==> config.mk <==
export PLATFORM = asap7
export DESIGN_NAME = contador_rst
export DESIGN_NICKNAME = d
export VERILOG_FILES = /design/src/rtl/contador_rst_pkg.sv /design/src/rtl/contador_rst.sv
export SDC_FILE = /design/constraint.sdc
export NUM_CORES = 1
export LEC_CHECK = 0
export ABC_AREA = 0
export BUFFER_PORTS_ARGS = -buffer_cell BUFx2_ASAP7_75t_R
export CAP_MARGIN = 20
export CORE_AREA = 1 1 5.1 5.3
export CORNER = TC
export CTS_BUF_LIST = BUFx2_ASAP7_75t_R BUFx4_ASAP7_75t_R BUFx8_ASAP7_75t_R
export CTS_CLUSTER_SIZE = 25
export DETAILED_ROUTE_END_ITERATION = 10
export DIE_AREA = 0 0 6.1 6.3
export GPL_TIMING_DRIVEN = 0
export MAX_ROUTING_LAYER = M5
export SLEW_MARGIN = 0
export SYNTH_ARGS = -nofsm -noshare
export SYNTH_HDL_FRONTEND = slang
export SYNTH_SLANG_ARGS = --single-unit
==> constraint.sdc <==
# times in ps, capacitances in fF
create_clock -name Clk -period 350 [get_ports Clk]
set_clock_uncertainty 5 [all_clocks]
set_input_delay 70 -clock Clk [delete_from_list [all_inputs] [get_ports Clk]]
set_output_delay 70 -clock Clk [all_outputs]
set_load 1 [all_outputs]
==> src/rtl/contador_rst_pkg.sv <==
// Shared helpers for the modulo-N counter: parameter legality check used at
// elaboration time by contador_rst.
package contador_rst_pkg;

   // A modulus is legal when the count 0..N-1 fits in W bits and has at least two states.
   function automatic bit modulus_ok(input int n, input int w);
      return (n >= 2) && (longint'(n) <= (longint'(1) << w));
   endfunction

endpackage

==> src/rtl/contador_rst.sv <==
// Modulo-N up-counter with synchronous enable and asynchronous active-low reset.
// Counts SCL rising edges inside an I2C byte frame in the slave models.
module contador_rst
   import contador_rst_pkg::*;
#(
   parameter int N = 9,
   parameter int W = 4
) (
   input  logic         Clk,
   input  logic         Rst,
   input  logic         En,
   output logic [W-1:0] Out,
   output logic         Tc
);

   localparam logic [W-1:0] LAST = W'(N - 1);

   generate
      if (!modulus_ok(N, W)) begin : g_bad_modulus
         $error("contador_rst: N=%0d is not representable as a modulus in W=%0d bits", N, W);
      end
   endgenerate

   logic [W-1:0] count_next;

   // Anything not strictly below the terminal value (including X or an illegal
   // value >= N) falls into the else branch and reloads zero.
   always_comb begin
      count_next = '0;
      if (Out < LAST) begin
         count_next = Out + 1'b1;
      end
   end

   always_ff @(posedge Clk or negedge Rst) begin
      if (!Rst) begin
         Out <= '0;
      end else if (En) begin
         Out <= count_next;
      end
   end

   assign Tc = (Out == LAST);

endmodule

* After elaboration in Yosys (flattened, before gate mapping)
Index checks and enable logic that the tools add are counted.
** Storage, ports and cells
- Memories :: 0
- Memory bits (read-only) :: 0
- Input port bits :: 3
- Latch bits :: 0
- Register bits :: 4
- Output and inout port bits :: 5
- Word-level logic and storage cells :: 5
- Bits in writable memories :: 0
** Operators by class
- Order comparisons :: 1
- Add/subtract/negate cells :: 1
- Shift operators :: 0
- Reductions and logical operators :: 0
- Mux-type cells :: 1
- Bitwise operators :: 0
- Multipliers :: 0
- Equal/unequal tests :: 1
- Divide/modulo/power cells :: 0
** Operators with widths (number)
- 4-bit by 1-bit adder with 4-bit output, second input constant :: 1
- 4-bit == test, second input constant :: 1
- 4-bit < comparator, second input constant :: 1
- 4-bit 2-to-1 mux :: 1

* Longest topological paths before layout
Gate-level depths: netlist (run 1).
- Depth after elaboration :: 2
- Gate-level depth with buffers :: 3
- Depth with buffers taken out :: 3

* Worst setup path after synthesis (run 1)
Ideal clock, no wire load.
- Path type :: reg2out
- From :: register Out[3]
- To :: output Tc
- Path buffers :: 0
- Slack :: 136.6 ps
- Data required time :: 275.0 ps
- Data arrival time :: 138.4 ps
- Stages on the path, launching flop included :: 3
- Cell sequence :: DFFASRHQNx1 > INVx1 > AND4x2
** Between the ends
- Word-level cells in the longest chain between the ends :: 1
** RTL lines
- start: declaration :: line contador_rst.sv:12 : output logic [W-1:0] Out,
- start signal: assignment :: line contador_rst.sv:39 : Out <= count_next;
- 4-bit == test :: line contador_rst.sv:43 : assign Tc = (Out == LAST);
- end: declaration :: line contador_rst.sv:13 : output logic Tc
No other way between the ends.

* Final worst setup path (run 1)
Same ends and word-level chain as after synthesis.

==> flow_summary.json, run 1 <==
{
  "outcome": "completed",
  "syn-instance-count": 23,
  "cts_tree": "built",
  "startpoint_type": "flip-flop",
  "clock-sinks": 4,
  "cts_root_buf": "BUFx2",
  "fin_crit_sh_pct": 78.0,
  "required_ps": 275,
  "grt_start_max_net_pins": 8,
  "synth_ff_type": "DFFASRHQNx1",
  "pwr_density_cell_mw_per_mm2": 14600,
  "portBuffers": 7,
  "fmax_mhz": 3660,
  "syn_avg_cell_area_um2": 0.138,
  "cts_resized": 0,
  "wirelength_um": 64,
  "hold_buffers": 0,
  "first_pass_iters": 2,
  "slowest_delay_ps": 80,
  "synth-seq-area-share_pct": 47.9,
  "die_y_um": 6.30,
  "grt_setup_unrepaired": "no",
  "diodes": 0,
  "wl_m3_um": 27,
  "post-place-ws_ps": 113,
  "row_count": 15,
  "cp_cell_sequence": "INVx1 -> AND4x2 -> BUFx2",
  "hpwlAfterDp_um": 53.8,
  "die_x_um": 6.10,
  "fin_crit_ps": 273,
  "layout-drive-gt1-share_pct": 44.4,
  "wire_per_inst_um": 0.970,
  "ant_nets": 0,
  "synth_top_area_share_pct": 47.9,
  "grt-ovfl-total": 0,
  "ys_ff_latch": 4,
  "path_buf_inv": 2,
  "arrival_ps": 198,
  "ff2ff_setup_slack_ps": 170,
  "slew_violations": 0,
  "setup_tns_ps": 0,
  "nNetsFinal": 41,
  "vias_per_cell": 3.97,
  "cts_setup_buffers": 0,
  "syn_area_um2": 3.16,
  "finalSetupViolations": 0,
  "synth.area.top_cells": "DFFASRHQNx1, NAND2x2, AO21x1",
  "drt-m2-wl_um": 26,
  "hold_viol": 0,
  "cellLeakagePower_nw": 2.74,
  "max-vdd-ir-drop_mv": 2.33,
  "cap_viol_max_count": 0,
  "clk_latency_ps": 34,
  "largest_register": "Out",
  "core_um2": 16.4,
  "cp_top_family": "flip-flops",
  "fp.dieArea_um2": 38.4,
  "tightest_slew_ps": 64.2,
  "top_regs": "Out: 4 flops",
  "synth-warning-count": 1,
  "clkTransAtPathRegs_ps": 10,
  "relSlewSlack_pct": 79.9,
  "syn2layout_area_growth_pct": 54.8,
  "grt_pass1_vias": 249,
  "h-tree-depth": 1,
  "async_flop_share_pct": 100,
  "vias": 262,
  "regToRegStartpoint": "Out[3]",
  "io_pins": 8,
  "drc": 0,
  "yosys.area.top_type": "DFFASRHQNx1",
  "drtIter0Drc": 16,
  "critPathMaxFanout": 5,
  "wl_m4_um": 4,
  "grt_usage_pct": 3.26,
  "hp-class": "input port to asynchronous set/reset pin",
  "initial_core_util_pct": 19.3,
  "top_layer_used": "M5",
  "synth_cell_types": 15,
  "yosys-top-cells-count": "DFFASRHQNx1, INVx1, AO21x1, NAND2x2",
  "cts_buffers": 3,
  "worst_slack_ps": 76.9,
  "crit_path_end_kind": "output pin",
  "slowest_stage": "DFFASRHQNx1",
  "rr_endpoint": "Out[2]",
  "worst-setup-path-type": "flip-flop to output pin",
  "ctsLongestPathBuffers": 2,
  "r2r_cells": 3,
  "gp_congestion": 0.472,
  "grt_pass1_wl_um": 108,
  "largest_register_ffs": 4
}
==> worst max-delay path by stage <==
stage | start | to | slack, ps | cells past startpoint
floorplan | Out[3] | Tc | 137 | 2
global placement | Out[3] | Tc | 114 | 3
detailed placement | Out[3] | Tc | 113 | 3
CTS | Out[3] | Tc | 75 | 3
global route | Out[3] | Tc | 71 | 3
finish | Out[3] | Tc | 77 | 3
==> routing by layer <==
layer / track usage, % / up-vias
M2: 5.45 / 141
M4: 0.917 / 5
M6: - / 0
M5: 2.83 / 0
M1: - / 98
M3: 3.50 / 18
M7: - / -
==> placed cells by master, fill, tap and decap left out, types with 2 or more instances in the layout <==
cell,netlist,routed
BUFx2,0,10
AO21x1,2,2
INVx1,4,4
TIEHIx1,1,4
DFFASRHQNx1,4,4
NAND2x2,2,2
==> final cells by class <==
| type | instances | area, um^2 |
|---|---|---|
| Tie cell | 4 | 0.175 |
| Timing Repair Buffer | 7 | 0.510 |
| Tap cell | 30 | 0.875 |
| Clock buffer | 3 | 0.219 |
| Sequential cell | 4 | 1.52 |
| Inverter | 5 | 0.233 |
| Fill cell | 89 | 11.5 |
| Multi-Input combinational cell | 13 | 1.37 |
==> power by group <==
group	internal (mW)	switching (mW)
Sequential	0.0203	0.00910
Clock	0.00860	0.00511
Combinational	0.0156	0.0129
==> cell families (layout without fill, tap and decap cells) <==
family          Yosys count  in the layout  synth area share (%)
buf+inv                   5             15                  7.37
compound gates            5              5                  16.1
other cells               1              4                  1.38
simple gates              8              8                  27.2
flops                     4              4                  47.9
==> stage by stage <==
step	utilization (%)	hold WS [ps]	cell area, um^2	std cells	power, mW
after global placement	28.5	59.9	4.68	63	0.0580
after floorplan	-	43.8	3.30	26	0.0487
after global routing	29.9	22.3	4.90	66	0.0753
final	29.9	23.0	4.90	66	0.0717
after CTS	29.9	22.4	4.90	66	0.0726
after detailed placement	28.5	59.9	4.68	63	0.0586
Power figures use the tool's default switching activity.
==> inputs of run 2 (changes only) <==
==> constraint.sdc (replaced) <==
# times in ps, capacitances in fF
create_clock -name Clk -period 250 [get_ports Clk]
set_clock_uncertainty 5 [all_clocks]
set_input_delay 50 -clock Clk [delete_from_list [all_inputs] [get_ports Clk]]
set_output_delay 50 -clock Clk [all_outputs]
set_load 1 [all_outputs]
==> run 2 against run 1 <==
Compared with the run above:
- critical path depth down 1
- core utilization up 0.53 points
- die area unchanged
- non-clock buffer count grew 1
- total power increased by 42%
- first-iteration DRC count up 50%
- final area grew 1.8%
- wire length unchanged
- largest power group is now combinational logic
==> flow_summary.json, run 2 (synthesis results as in run 1) <==
{
  "place_inst": 63,
  "nNetsFinal": 42,
  "p_seq_share_pct": 38.6,
  "layout_common_cells": "BUFx2, DFFASRHQNx1, TIEHIx1, INVx1",
  "clkTransAtPathRegs_ps": 9,
  "stdcell_area_um2": 4.99,
  "grt_start_max_net_pins": 8,
  "io_pins": 8,
  "tightest_slew_ps": 63.6,
  "fmax_mhz": 4370,
  "grt_usage_pct": 3.28,
  "required_ps": 195,
  "largest_register": "Out",
  "cellLeakagePower_nw": 2.92,
  "cts_buffers": 3,
  "place_area_um2": 4.68,
  "arrival_ps": 174,
  "h-tree-depth": 1,
  "p_int_mw": 0.0636,
  "fin_crit_ps": 229,
  "p_sw_share_pct": 37.5,
  "fp.dieArea_um2": 38.4,
  "critPathMaxFanout": 7,
  "wire_per_inst_um": 0.955,
  "finalSetupViolations": 0,
  "max-vdd-ir-drop_mv": 3.27,
  "gp_congestion": 0.472,
  "drc": 0,
  "diodes": 0,
  "hp-class": "input port to asynchronous set/reset pin",
  "cap_viol_max_count": 0,
  "startpoint": "Out[0]",
  "setup_tns_ps": 0,
  "slew_violations": 0,
  "first_pass_iters": 2,
  "die_y_um": 6.30,
  "layout_commonest_cell": "BUFx2",
  "endpoint": "Tc",
  "top_regs": "Out: 4 flops",
  "die_x_um": 6.10,
  "clock-sinks": 4,
  "ctsLongestPathBuffers": 2,
  "cts_root_buf": "BUFx2",
  "wl_m3_um": 28,
  "regToRegStartpoint": "Out[3]",
  "clk_latency_ps": 34,
  "hold_viol": 0,
  "ant_nets": 0,
  "drtIter0Drc": 24,
  "portBuffers": 7,
  "cts_tree": "built",
  "pwr_density_cell_mw_per_mm2": 20400,
  "grt-ovfl-total": 0,
  "outcome": "completed",
  "wirelength_um": 64,
  "largest_register_ffs": 4,
  "syn2layout_area_growth_pct": 57.6,
  "clockPowerShare_pct": 18.8,
  "layout-drive-gt1-share_pct": 45.9,
  "initial_core_util_pct": 19.3,
  "core_um2": 16.4,
  "vias_per_cell": 4.07,
  "nFillCells": 90,
  "crit_path_end_kind": "output pin",
  "rr_endpoint": "Out[2]",
  "hpwlAfterDp_um": 53.8,
  "total_power_mw": 0.102,
  "grt_pass1_wl_um": 110,
  "r2r_cells": 4,
  "fin_crit_sh_pct": 91.6,
  "startpoint_type": "flip-flop",
  "vias": 273,
  "ff2ff_setup_slack_ps": 69,
  "power.switching_mw": 0.0382,
  "fin_cells": 67,
  "drt-m2-wl_um": 26,
  "row_count": 15,
  "wl_m4_um": 5,
  "worst-setup-path-type": "flip-flop to output pin",
  "combPwrFrac_pct": 42.6,
  "grt_pass1_vias": 257,
  "grt_setup_unrepaired": "no",
  "relSlewSlack_pct": 80.1
}
==> run 2: worst min-delay path by stage <==
stage	startpoint	end	cells after the start
global placement	Rst	Out[1]	1
CTS	Rst	Out[1]	1
global route	Rst	Out[1]	1
detailed placement	Rst	Out[1]	1
finish	Rst	Out[1]	1
floorplan	Rst	Out[0]	0
==> run 2: cell type report <==
cell class	instances	area (um^2)	area share [%]
clock buffer	3	0.219	4.39
inverter	5	0.233	4.68
multi-input combinational	13	1.37	27.5
sequential	4	1.52	30.4
tap	30	0.875	17.5
tie	4	0.175	3.51
timing repair buffer	8	0.598	12.0
==> run 2: power groups by stage <==
stage | clock [mW] | combinational (mW) | sequential (mW)
2_1_floorplan | 0 | 0.0287 | 0.0395
3_3_place_gp | 0 | 0.0398 | 0.0414
3_5_place_dp | 0 | 0.0404 | 0.0417
4_1_cts | 0.0198 | 0.0440 | 0.0395
5_1_grt | 0.0203 | 0.0463 | 0.0404
6_report | 0.0191 | 0.0434 | 0.0393
==> run 2: timing repair <==
item | 4_1_cts | 5_1_grt
endpoints found under the setup margin | 1 | 0
resized for setup | 0 | 0
hold buffers | 0 | 0
setup buffers | 1 | 0
==> run 2: per-stage QoR <==
| step | hold WS (ps) | setup slack [ps] | util, % |
|---|---|---|---|
| final | 3.02 | 20.9 | 30.4 |
| after global routing | 2.33 | 15.7 | 30.4 |
| after global placement | 39.9 | 33.8 | 28.5 |
| after CTS | 2.36 | 19.2 | 30.4 |
| after detailed placement | 39.9 | 32.9 | 28.5 |
| after floorplan | 23.8 | 56.6 | - |
==> run 2: worst max-delay path: stages (launching register included) <==
cell and delay [ps]:
DFFASRHQNx1 79, AND4x2 41, BUFx2 19
==> run 2: metal layers <==
layer,share of wire (%),global-route usage (%),vias up
M2,41,5.45,149
M3,44,3.58,19
M5,7.8,2.83,0
M4,7.8,0.917,5
M1,-,-,100
M6,0,-,0
M7,0,-,-
